**config.mk**
```make
export PLATFORM = ihp-sg13g2
export DESIGN_NAME = word_serializer_flat
export DESIGN_NICKNAME = d
export VERILOG_FILES = /design/src/rtl/word_serializer_if.sv /design/src/rtl/word_serializer.sv /design/src/flat_wrapper.sv
export SDC_FILE = /design/constraint.sdc
export NUM_CORES = 1
export LEC_CHECK = 0
export ABC_AREA = 1
export CORE_AREA = 20 20 83 86
export CTS_CLUSTER_SIZE = 4
export DETAILED_ROUTE_END_ITERATION = 10
export DIE_AREA = 0 0 103 106
export DONT_BUFFER_PORTS = 1
export MAX_ROUTING_LAYER = Metal4
export PLACE_DENSITY = 0.46
export SETUP_SLACK_MARGIN = 0.1
export SLEW_MARGIN = 40
export SYNTH_ARGS = -nofsm -noshare
export SYNTH_HDL_FRONTEND = slang
export SYNTH_SLANG_ARGS = --single-unit
```
**constraint.sdc**
```tcl
create_clock -name Clock -period 0.9 [get_ports Clock]
set_input_delay 0.18 -clock Clock [delete_from_list [all_inputs] [get_ports Clock]]
set_output_delay 0.18 -clock Clock [all_outputs]
set_load 0.05 [all_outputs]
```
**src/rtl/word_serializer_if.sv**
```systemverilog
// Handshake and serial-output bundle for word_serializer.
// The slave modport is the serializer; the master modport is the producer or observer.
interface word_serializer_if #(
  parameter int unsigned WIDTH = 8
);
  logic [WIDTH-1:0] data_in;
  logic             load_valid;
  logic             load_ready;
  logic             w;
  logic             w_valid;
  logic             last_bit;
  logic             busy;

  modport slave (
    input  data_in, load_valid,
    output load_ready, w, w_valid, last_bit, busy
  );

  modport master (
    output data_in, load_valid,
    input  load_ready, w, w_valid, last_bit, busy
  );
endinterface

```
**src/rtl/word_serializer.sv**
```systemverilog
// Parallel-to-serial front end: accepts WIDTH-bit words on valid/ready and shifts
// them out one bit per Clock on w, with an optional idle gap after each word.
module word_serializer #(
  parameter int unsigned WIDTH      = 8,
  parameter bit          MSB_FIRST  = 1'b1,
  parameter int unsigned GAP_CYCLES = 0,
  parameter logic        IDLE_BIT   = 1'b0
) (
  input  logic               Clock,
  input  logic               Resetn,
  word_serializer_if.slave   bus
);

  localparam int unsigned    CW       = $clog2(WIDTH);
  localparam logic [CW-1:0]  LAST_CNT = CW'(WIDTH - 1);
  localparam logic [CW-1:0]  PENULT   = CW'(WIDTH - 2);
  localparam logic [3:0]     GAP_LAST = (GAP_CYCLES == 0) ? 4'd0 : 4'(GAP_CYCLES - 1);
  localparam bit             CHAIN    = (GAP_CYCLES == 0);

  typedef enum logic [1:0] {
    IDLE,
    SHIFT,
    GAP
  } state_t;

  state_t           r_state;
  logic [WIDTH-1:0] r_shift;
  logic [CW-1:0]    r_bit_cnt;
  logic [3:0]       r_gap_cnt;
  logic             r_w;
  logic             r_w_valid;
  logic             r_last_bit;
  logic             r_busy;

  logic             w_last_cycle;
  logic             w_load_ready;
  logic             w_accept;
  logic             w_first_bit;
  logic             w_next_bit;
  logic [WIDTH-1:0] w_load_rest;
  logic [WIDTH-1:0] w_shift_rest;

  assign w_last_cycle = (r_state == SHIFT) && (r_bit_cnt == LAST_CNT);
  assign w_load_ready = Resetn && ((r_state == IDLE) || (w_last_cycle && CHAIN));
  assign w_accept     = bus.load_valid && w_load_ready;

  // r_shift holds the bits still to be sent after the one currently on w.
  always_comb begin
    w_first_bit  = 1'b0;
    w_next_bit   = 1'b0;
    w_load_rest  = '0;
    w_shift_rest = '0;
    if (MSB_FIRST) begin
      w_first_bit  = bus.data_in[WIDTH-1];
      w_load_rest  = bus.data_in << 1;
      w_next_bit   = r_shift[WIDTH-1];
      w_shift_rest = r_shift << 1;
    end else begin
      w_first_bit  = bus.data_in[0];
      w_load_rest  = bus.data_in >> 1;
      w_next_bit   = r_shift[0];
      w_shift_rest = r_shift >> 1;
    end
  end

  always_ff @(posedge Clock or negedge Resetn) begin
    if (!Resetn) begin
      r_state    <= IDLE;
      r_shift    <= '0;
      r_bit_cnt  <= '0;
      r_gap_cnt  <= '0;
      r_w        <= IDLE_BIT;
      r_w_valid  <= 1'b0;
      r_last_bit <= 1'b0;
      r_busy     <= 1'b0;
    end else if (w_accept) begin
      // Acceptance is only possible in IDLE or on a chained last bit, so it
      // takes priority over the per-state transitions below.
      r_state    <= SHIFT;
      r_shift    <= w_load_rest;
      r_bit_cnt  <= '0;
      r_w        <= w_first_bit;
      r_w_valid  <= 1'b1;
      r_last_bit <= 1'b0;
      r_busy     <= 1'b1;
    end else begin
      case (r_state)
        IDLE: begin
          r_w       <= IDLE_BIT;
          r_w_valid <= 1'b0;
          r_busy    <= 1'b0;
        end
        SHIFT: begin
          if (w_last_cycle) begin
            r_bit_cnt  <= '0;
            r_w        <= IDLE_BIT;
            r_w_valid  <= 1'b0;
            r_last_bit <= 1'b0;
            if (!CHAIN) begin
              r_state   <= GAP;
              r_gap_cnt <= '0;
              r_busy    <= 1'b1;
            end else begin
              r_state <= IDLE;
              r_busy  <= 1'b0;
            end
          end else begin
            r_w        <= w_next_bit;
            r_shift    <= w_shift_rest;
            r_bit_cnt  <= r_bit_cnt + 1'b1;
            r_last_bit <= (r_bit_cnt == PENULT);
          end
        end
        GAP: begin
          if (r_gap_cnt == GAP_LAST) begin
            r_state   <= IDLE;
            r_gap_cnt <= '0;
            r_busy    <= 1'b0;
          end else begin
            r_gap_cnt <= r_gap_cnt + 1'b1;
          end
        end
        default: begin
          r_state   <= IDLE;
          r_w       <= IDLE_BIT;
          r_w_valid <= 1'b0;
          r_busy    <= 1'b0;
        end
      endcase
    end
  end

  assign bus.load_ready = w_load_ready;
  assign bus.w          = r_w;
  assign bus.w_valid    = r_w_valid;
  assign bus.last_bit   = r_last_bit;
  assign bus.busy       = r_busy;

endmodule

```
**src/flat_wrapper.sv**
```systemverilog
// flat-port wrapper written by rule: the top's interface ports become plain ports
module word_serializer_flat 
#(
  parameter int unsigned WIDTH      = 8,
  parameter bit          MSB_FIRST  = 1'b1,
  parameter int unsigned GAP_CYCLES = 0,
  parameter logic        IDLE_BIT   = 1'b0
)
  (Clock, Resetn, bus_data_in, bus_load_valid, bus_load_ready, bus_w, bus_w_valid, bus_last_bit, bus_busy);
  word_serializer_if #(.WIDTH(WIDTH)) bus_i ();
  input  logic Clock;
  input  logic Resetn;
  input wire logic [$bits(bus_i.data_in)-1:0] bus_data_in;
  input wire logic [$bits(bus_i.load_valid)-1:0] bus_load_valid;
  output wire logic [$bits(bus_i.load_ready)-1:0] bus_load_ready;
  output wire logic [$bits(bus_i.w)-1:0] bus_w;
  output wire logic [$bits(bus_i.w_valid)-1:0] bus_w_valid;
  output wire logic [$bits(bus_i.last_bit)-1:0] bus_last_bit;
  output wire logic [$bits(bus_i.busy)-1:0] bus_busy;
  assign bus_i.data_in = bus_data_in;
  assign bus_i.load_valid = bus_load_valid;
  assign bus_load_ready = bus_i.load_ready;
  assign bus_w = bus_i.w;
  assign bus_w_valid = bus_i.w_valid;
  assign bus_last_bit = bus_i.last_bit;
  assign bus_busy = bus_i.busy;
  word_serializer #(.WIDTH(WIDTH), .MSB_FIRST(MSB_FIRST), .GAP_CYCLES(GAP_CYCLES), .IDLE_BIT(IDLE_BIT)) u_core (.Clock(Clock), .Resetn(Resetn), .bus(bus_i));
endmodule
```
==> results of run 1 <==
==> power groups by stage <==
stage / logic (mW) / registers, mW / clock network, mW
final: 0.775 / 1.30 / 0.206
after floorplan: 0.383 / 1.35 / 0
after global routing: 0.841 / 1.32 / 0.240
after global placement: 0.611 / 1.32 / 0
after CTS: 0.753 / 1.29 / 0.211
after detailed placement: 0.603 / 1.32 / 0
==> layer usage <==
metal	wire, um	share of wire, %
Metal2	1190	54
Metal3	1010	46
Metal4	7	0.32
Metal5	0	0
==> worst paths after layout <==
kind	start	end	slack, ps
max	u_core.r_bit_cnt[1]	bus_load_ready	-60
min	Resetn	u_core.r_shift[4]	100
max reg2reg	u_core.r_bit_cnt[1]	u_core.bus.w_valid	-40
min reg2reg	u_core.bus.last_bit	u_core.bus.last_bit	310
max in group asynchronous	Resetn	u_core.bus.last_bit	780
min in group Clock	bus_data_in[0]	u_core.r_shift[1]	110
==> registers in the layout, indices dropped and copies added (netlist names) <==
| register | cells |
|---|---|
| u_core.bus.last_bit | 1 |
| u_core.bus.w | 1 |
| u_core.bus.w_valid | 1 |
| u_core.r_bit_cnt | 3 |
| u_core.r_shift | 7 |
| u_core.r_state | 1 |
==> repair_timing <==
| action | CTS | global route |
|---|---|---|
| gates resized for setup | 10 | 3 |
| hold buffers | 0 | 0 |
| endpoints found under the setup margin | 10 | 15 |
| setup buffers | 8 | 1 |
| cloned | 0 | 0 |
| pin swaps | 3 | 3 |
==> worst register-to-register path, stage delays in order, from the launching register on <==
cell      delay, ps
dfrbpq_2        210
nand3_1         130
nand2_2          80
buf_2           110
nand3_1         150
buf_1           110
o21ai_1          30
==> cell families after synthesis <==
kind of cell / after synthesis / share of synthesized area, %
buffers and inverters: 12 / 6.75
flip-flops: 14 / 59.3
AND/OR/NAND/NOR: 35 / 26.2
AO/OA/AOI/OAI: 9 / 7.69
==> layout by cell type (no fill, tap or decap), drive strengths merged <==
cell type and n:
a21o 1, a21oi 1, o21ai 5, inv 8, buf 18, a22oi 2
nor2b 1, nand3 9, nand4 6, dfrbpq 14, and3 1, nand2 18
==> area by class of cell <==
cell class / count / area (um2) / area share, %
flip-flops and latches: 14 / 691 / 51.4
repair buffers: 14 / 147 / 10.9
clock buffers: 4 / 34.5 / 2.56
inverters: 8 / 50.8 / 3.78
multi-input cells: 44 / 421 / 31.3
==> flow_metrics.py, run 1 <==
metrics = {
    "cells_and_area": {
        "layout.nets": 96,
        "area_growth_pct": 16.3,
        "layout.cells.non_filler": 84,
        "design_area_mm2": 0.00134,
        "drive_gt1_share_pct": 27.4,
        "utilization_pct": 35.6,
        "n_fill_cell": 252,
        "antenna_cells": 0,
    },
    "setup_path": {
        "worstPathMaxFanout": 2,
        "end_kind": "output port",
        "ff2ff_path_depth": 6,
        "max_stage_delay_ps": 210,
        "critPathRequiredTime_ps": 720,
        "crit_cells": 5,
        "cp-start-kind": "flip-flop",
        "cpMaxStageDelayCell": "dfrbpq_2",
        "crit_path_cell_trace": "nand3_1, nand2_2, inv_4, nor2b_2, buf_8",
        "worstPathArrival_ps": 780,
        "path_buf_inv": 2,
        "path_delay_family": "simple AND/OR/NAND/NOR gates",
        "worstSetupPathType": "flip-flop to output port",
    },
    "yosys": {
        "synth_area_leaders": "dfrbpq_1 (59%), nand2_1 (11%), nand3_1 (7.1%)",
        "yosys_warnings": 1,
        "synth_cells": 70,
        "yosysMostFrequentCell": "nand2_1",
        "synth_area_leader_cell": "dfrbpq_1",
        "synth_area_mm2": 0.00116,
        "synthFlopType": "dfrbpq_1",
        "synth_commonest_cells": "nand2_1 (17), dfrbpq_1 (14), nand3_1 (9)",
        "synth_seq_cells": 14,
        "ys_types": 15,
        "yosys.area.top_type_share_pct": 59.3,
        "syn_nets": 81,
        "syn_area_per_cell_um2": 16.5,
        "yosysSeqAreaShare_pct": 59.3,
    },
    "timing": {
        "finClkSkew_ps": 2.22,
        "fin_setup_tns_ps": -277,
        "setup_violations": 11,
        "max_freq_mhz": 1040,
        "worst_slew_pin_slew_ps": 215,
        "period_share_pct": 107,
        "drv_fanout": 0,
        "finalHoldViolations": 0,
        "rsz0062_at_grt": "yes",
        "slew_viol_final": 0,
        "timing.hold.ws_ps": 95.1,
        "layout_min_cycle_time_ps": 959,
        "timing.slew.headroom_pct": 91.4,
        "finalWorstSetupSlack_ps": -59.3,
    },
    "power_and_ir_drop": {
        "power.share.switching_pct": 31.0,
        "internal_power_mw": 1.58,
        "power.static_leakage_nw": 157,
        "p_clk_share_pct": 9.0,
        "powerDensity_mw_per_mm2": 1700,
        "netSwitchingPower_uw": 709,
        "combPwrFrac_pct": 33.9,
        "p_seq_share_pct": 57.1,
        "irDropWorstVdd_v": 0.0154,
        "total_power_mw": 2.28,
    },
    "status": {
        "violations": "setup timing",
        "status": "complete, but fails checks",
    },
    "hold_path": {
        "min_path_type": "input pin to asynchronous set/reset pin",
    },
    "global_routing": {
        "grt_overflow_total": 0,
        "grt_pass1_vias": 544,
        "antenna_found_initial": 0,
        "metal2_usage_pct": 7.36,
        "grt_first_pass_wirelength_mm": 3.56,
        "gr-usage-all-layers_pct": 4.24,
        "grt_max_degree": 25,
        "globalRoutemetal4Util_pct": 0,
        "grtUsagemetal3_pct": 5.04,
        "busiest_layer": "Metal2",
    },
    "die": {
        "nWellTaps": 0,
        "die_y_um": 106,
        "fp.dieW_um": 103,
        "io_pins": 16,
        "rows": 16,
        "core_mm2": 0.00377,
        "dieArea_mm2": 0.0109,
        "start_util_pct": 30.6,
    },
    "clock_tree": {
        "cts_tree": "built",
        "h-tree-depth": 1,
        "cts_sinks": 14,
        "path_clk_slew_ps": 80,
        "clockBufferDepth": 2,
        "clkLatencyLatePin_ps": 170,
        "cts_buffers": 3,
        "clockRootBuffer": "buf_2",
    },
    "route": {
        "routed_wl_mm": 2.21,
        "drc_errors": 0,
        "dr.first_iter.drc_count": 34,
        "vias": 497,
        "viasPerCell": 5.92,
        "avgRoutedWirePerCell_um": 26.3,
        "drtAntennaViolNets": 0,
        "dr.pass1.iters": 4,
    },
    "place": {
        "io_buffers": 0,
        "dp_hpwl_mm": 1.49,
        "pre_cts_ws_ps": 30.6,
        "placed_cells": 71,
        "gp_congestion": 0.618,
        "dpl_cell_area_mm2": 0.00120,
    },
    "job": {
        "drv_cap": 0,
    },
}
Power figures use the tool's default switching activity.
==> run 2: changes to the inputs <==
- CORE_AREA: 20 20 83 86 -> 30 30 93 96
- DIE_AREA: 0 0 103 106 -> 0 0 123 126
- clock period: 0.9 -> 1.1 ns (I/O delays scaled with it)
==> run 2 against run 1 <==
  * The flow now finishes without violations
  * Cell area fell by 5.0%
  * Clock power down 25%
  * Routed wire length is 1.9% higher
  * Via count grew 1.0%
  * Largest cell class unchanged
==> flow_metrics.py, run 2 (synthesized netlist as in run 1, its figures left out) <==
metrics = {
    "timing": {
        "worst_slew_pin_slew_ps": 237,
        "period_share_pct": 88.7,
        "setup_violations": 0,
        "drv_fanout": 0,
        "finalHoldViolations": 0,
        "max_freq_mhz": 1020,
        "timing.hold.ws_ps": 138,
        "finalWorstSetupSlack_ps": 124,
        "finClkSkew_ps": 0.589,
        "slew_viol_final": 0,
        "layout_min_cycle_time_ps": 976,
        "fin_setup_tns_ps": 0,
        "rsz0062_at_grt": "yes",
        "timing.slew.headroom_pct": 90.6,
    },
    "setup_path": {
        "worstSetupPathType": "flip-flop to output port",
        "end_kind": "output port",
        "cp-start-kind": "flip-flop",
        "cpMaxStageDelayCell": "dfrbpq_2",
        "worstPathMaxFanout": 2,
        "critPathRequiredTime_ps": 880,
        "worstPathArrival_ps": 760,
        "crit_path_cell_trace": "nand3_1, nand2_2, inv_4, nor2b_2, buf_8",
        "max_stage_delay_ps": 210,
    },
    "clock_tree": {
        "cts_buffers": 3,
        "clkLatencyLatePin_ps": 170,
        "clockBufferDepth": 2,
        "h-tree-depth": 1,
        "cts_sinks": 14,
        "path_clk_slew_ps": 80,
        "postCtsHoldBufs": 0,
        "cts_tree": "built",
        "clockRootBuffer": "buf_2",
    },
    "hold_path": {
        "min_path_type": "input pin to asynchronous set/reset pin",
    },
    "power_and_ir_drop": {
        "irDropWorstVdd_v": 0.0109,
        "powerDensity_mw_per_mm2": 1380,
        "power.static_leakage_nw": 175,
    },
    "route": {
        "dr.pass1.iters": 4,
        "dr.first_iter.drc_count": 24,
        "drtAntennaViolNets": 0,
        "viasPerCell": 6.12,
        "avgRoutedWirePerCell_um": 27.5,
        "drc_errors": 0,
        "routed_wl_mm": 2.25,
        "vias": 502,
    },
    "cells_and_area": {
        "final_common_cell": "nand2_1",
        "most-common-layout-cells": "nand2_1 (17), dfrbpq_1 (11), buf_1 (10)",
        "layout.nets": 95,
        "regMostFlops": "u_core.r_shift",
        "area_growth_pct": 10.5,
        "utilization_pct": 31.9,
        "antenna_cells": 0,
        "layout.cells.non_filler": 82,
        "drive_gt1_share_pct": 14.6,
        "largest_reg_flops": 7,
        "top_regs": "u_core.r_shift: 7 flops, u_core.r_bit_cnt: 3 flops",
    },
    "global_routing": {
        "antenna_found_initial": 0,
        "grt_first_pass_wirelength_mm": 3.54,
        "gr-usage-all-layers_pct": 2.93,
        "grt_overflow_total": 0,
        "grt_max_degree": 25,
        "grt_pass1_vias": 558,
    },
    "die": {
        "dieArea_mm2": 0.0155,
        "start_util_pct": 28.8,
        "nWellTaps": 0,
        "io_pins": 16,
        "core_mm2": 0.00401,
        "rows": 17,
        "die_y_um": 126,
        "fp.dieW_um": 123,
    },
    "place": {
        "dp_hpwl_mm": 1.62,
        "io_buffers": 0,
        "gp_congestion": 0.620,
        "placed_cells": 70,
        "pre_cts_ws_ps": 217,
    },
    "job": {
        "drv_cap": 0,
    },
    "status": {
        "status": "completed",
    },
}
-- run 2: final cells by class --
class                           count  area (um2)
Clock buffer                        3        27.2
Sequential cell                    14         691
Fill cell                         266        2730
Inverter                            8        49.0
Timing Repair Buffer               13         114
Multi-Input combinational cell     44         396
-- run 2: power by group --
group	internal [mW]	switching [mW]	total, mW
Clock	0.0550	0.0996	0.155
Combinational	0.207	0.325	0.532
Sequential	0.968	0.110	1.08
-- run 2: routing by layer --
layer | GRT usage [%] | routed length (um) | up-vias
Metal5 | - | 0 | -
Metal1 | - | - | 271
Metal3 | 4.12 | 1180 | 2
Metal4 | 0 | 11 | 0
Metal2 | 4.27 | 1060 | 229
-- run 2: repair_timing --
item / CTS / global route
gates resized for setup: 4 / 1
pin swaps: 1 / 2
setup buffers: 6 / 3
setup endpoints to repair: 1 / 7
-- run 2: worst paths after layout --
| path | from | endpoint | slack, ps | depth (start not counted) |
|---|---|---|---|---|
| min in group Clock | bus_data_in[0] | u_core.r_shift[1] | 150 | 2 |
| hold reg to reg | u_core.r_shift[7] | u_core.bus.w | 300 | 2 |
| setup reg to reg | u_core.r_bit_cnt[1] | u_core.r_shift[1] | 170 | 6 |
| setup / recovery | u_core.r_bit_cnt[1] | bus_load_ready | 120 | 5 |
| hold / removal | Resetn | u_core.r_shift[4] | 140 | 0 |
| max in group asynchronous | Resetn | u_core.r_state[0] | 940 | 0 |
-- run 2: critical path, delay by kind of cell (launching register included) --
family | cells | cell delay, ps
and+or+nand+nor | 3 | 250
DFF | 1 | 210
buffers and inverters | 2 | 120
-- run 2: through the flow --
stage	total power, mW	area [um2]
after floorplan	1.40	1160
after detailed placement	1.53	1170
after global placement	1.53	1170
after CTS	1.75	1250
final	1.76	1280
after global routing	1.87	1280
==> run 3: changes to the inputs <==
- ABC_AREA: 1 -> unset
- CORE_AREA: 30 30 93 96 -> 20 20 83 86
- DIE_AREA: 0 0 123 126 -> 0 0 103 106
- PLACE_DENSITY: 0.46 -> 0.49
==> run 3 against run 2 <==
  * Critical path depth down 2
  * Worst setup slack improved by 4.9 ps
  * First-iteration DRC count fell by 25%
  * Die area is 30% lower
  * Global-route usage is 0.73 points higher
  * Sequential cell count stayed put
  * Critical path type unchanged
==> flow_metrics.py, run 3 <==
metrics = {
    "route": {
        "wl_metal4_um": 22,
        "drc_errors": 0,
        "routed_wl_mm": 2.01,
        "viasPerCell": 6.38,
        "avgRoutedWirePerCell_um": 31.4,
        "dr.pass1.iters": 4,
        "dr_wl_metal3_um": 872,
        "metal2_length_mm": 1.11,
        "drtAntennaViolNets": 0,
        "dr.first_iter.drc_count": 18,
        "vias": 408,
    },
    "place": {
        "io_buffers": 0,
        "gp_congestion": 0.581,
        "dp_hpwl_mm": 1.37,
    },
    "yosys": {
        "yosys_warnings": 1,
        "synthFlopType": "dfrbpq_1",
        "syn_nets": 66,
        "synth_area_leaders": "dfrbpq_1 (55%), mux2_1 (21%), buf_8 (5.7%)",
        "synth_area_mm2": 0.00124,
        "yosysSeqAreaShare_pct": 55.4,
        "yosys.area.top_type_share_pct": 55.4,
        "synth_seq_cells": 14,
        "syn_area_per_cell_um2": 22.5,
        "synth_area_leader_cell": "dfrbpq_1",
        "ys_types": 17,
        "synth_cells": 55,
        "synth_commonest_cells": "dfrbpq_1 (14), mux2_1 (14), nand2_1 (5)",
    },
    "setup_path": {
        "cpMaxStageDelayCell": "dfrbpq_2",
        "worstPathMaxFanout": 4,
        "end_kind": "output port",
        "ff2ff_path_depth": 4,
        "crit_path_cell_trace": "nand3_1, nand2_2, and2_2",
        "max_stage_delay_ps": 220,
        "worstPathArrival_ps": 750,
        "cp-start-kind": "flip-flop",
        "worstSetupPathType": "flip-flop to output port",
        "crit_cells": 3,
        "path_buf_inv": 0,
        "r2r_slack_ps": 260,
        "path_delay_family": "simple AND/OR/NAND/NOR gates",
        "critPathRequiredTime_ps": 880,
    },
    "timing": {
        "rsz0062_at_grt": "yes",
        "period_share_pct": 88.3,
        "setup_violations": 0,
        "fin_setup_tns_ps": 0,
        "max_freq_mhz": 1030,
        "finalHoldViolations": 0,
        "slew_viol_final": 0,
        "layout_min_cycle_time_ps": 971,
        "finClkSkew_ps": 0.987,
        "worst_slew_pin_slew_ps": 231,
        "timing.slew.headroom_pct": 90.8,
        "drv_fanout": 0,
    },
    "die": {
        "nWellTaps": 0,
        "dieArea_mm2": 0.0109,
        "die_y_um": 106,
        "start_util_pct": 32.8,
        "io_pins": 16,
        "core_mm2": 0.00377,
        "rows": 16,
        "fp.dieW_um": 103,
    },
    "hold_path": {
        "min_path_type": "input pin to asynchronous set/reset pin",
    },
    "power_and_ir_drop": {
        "power.static_leakage_nw": 163,
        "irDropWorstVdd_v": 0.00724,
        "powerDensity_mw_per_mm2": 1390,
    },
    "cells_and_area": {
        "regArea_um2": 691,
        "top_regs": "u_core.r_shift: 7 flops, u_core.r_bit_cnt: 3 flops",
        "drive_gt1_share_pct": 18.8,
        "multi_input_area_um2": 474,
        "area_growth_pct": 2.93,
        "utilization_pct": 33.8,
        "regMostFlops": "u_core.r_shift",
        "layout.nets": 77,
        "n_fill_cell": 239,
        "antenna_cells": 0,
        "largest_reg_flops": 7,
        "most-common-layout-cells": "mux2_1 (14), dfrbpq_1 (11), buf_1 (8)",
        "final_common_cell": "mux2_1",
    },
    "clock_tree": {
        "cts_tree": "built",
        "clockBufferDepth": 2,
        "clockRootBuffer": "buf_2",
        "postCtsHoldBufs": 0,
        "cts_sinks": 14,
        "h-tree-depth": 1,
        "path_clk_slew_ps": 80,
        "clkLatencyLatePin_ps": 170,
        "cts_buffers": 3,
    },
    "global_routing": {
        "grt_max_degree": 19,
        "grt_pass1_vias": 419,
        "gr-usage-all-layers_pct": 3.65,
        "grt_first_pass_wirelength_mm": 2.94,
        "antenna_found_initial": 0,
        "grt_overflow_total": 0,
    },
    "job": {
        "drv_cap": 0,
    },
    "status": {
        "status": "completed",
    },
}
-- run 3: through the flow --
stage | cell area [um2] | setup WS [ps] | hold slack, ps | power, mW | instances
floorplan | 1240 | 189 | 266 | 1.56 | 55
global placement | 1190 | 195 | 292 | 1.58 | 55
detailed placement | 1190 | 208 | 291 | 1.57 | 55
CTS | 1240 | 103 | 138 | 1.76 | 60
global route | 1270 | 60.0 | 132 | 1.85 | 64
finish | 1270 | 129 | 139 | 1.77 | 64
-- run 3: what timing repair did --
item / CTS / global route
setup endpoints to repair: 1 / 1
pin swaps: 2 / 3
gates resized for setup: 5 / 0
setup buffers: 2 / 4
hold endpoints to repair: 0 / 0
-- run 3: worst paths after layout --
check                                      end                start
max in group asynchronous    u_core.r_shift[1]               Resetn
hold reg to reg            u_core.r_bit_cnt[2]  u_core.r_bit_cnt[2]
hold / removal             u_core.r_bit_cnt[0]               Resetn
min in group Clock           u_core.r_shift[1]       bus_data_in[0]
setup reg to reg            u_core.bus.w_valid  u_core.r_bit_cnt[2]
setup / recovery                bus_load_ready  u_core.r_bit_cnt[2]
-- run 3: where the power goes --
| group | internal [mW] | switching [mW] |
|---|---|---|
| clock network | 0.0551 | 0.0990 |
| logic | 0.276 | 0.243 |
| registers | 0.981 | 0.117 |
-- run 3: cells by family (layout without fill, tap and decap cells) --
family                 Yosys count  after routing  share of synthesized area [%]
XOR/XNOR                         1              1                           1.17
flip-flops                      14             14                           55.4
AO/OA/AOI/OAI                    5              5                           3.81
buffers and inverters            5             14                           6.75
multiplexers                    15             15                           22.1
AND/OR/NAND/NOR                 15             15                           10.7
-- run 3: metal layers --
metal	track usage [%]	vias to the layer above	part of all wire (%)
Metal1	-	220	-
Metal2	6.71	182	55
Metal3	4.08	6	43
Metal4	0	0	1.1
Metal5	-	-	0
-- run 3: cell type report --
cell class	instances	share of cell area [%]
clock buffers	3	2.14
inverters	1	0.427
multi-input cells	36	37.2
flip-flops and latches	14	54.3
repair buffers	10	5.98
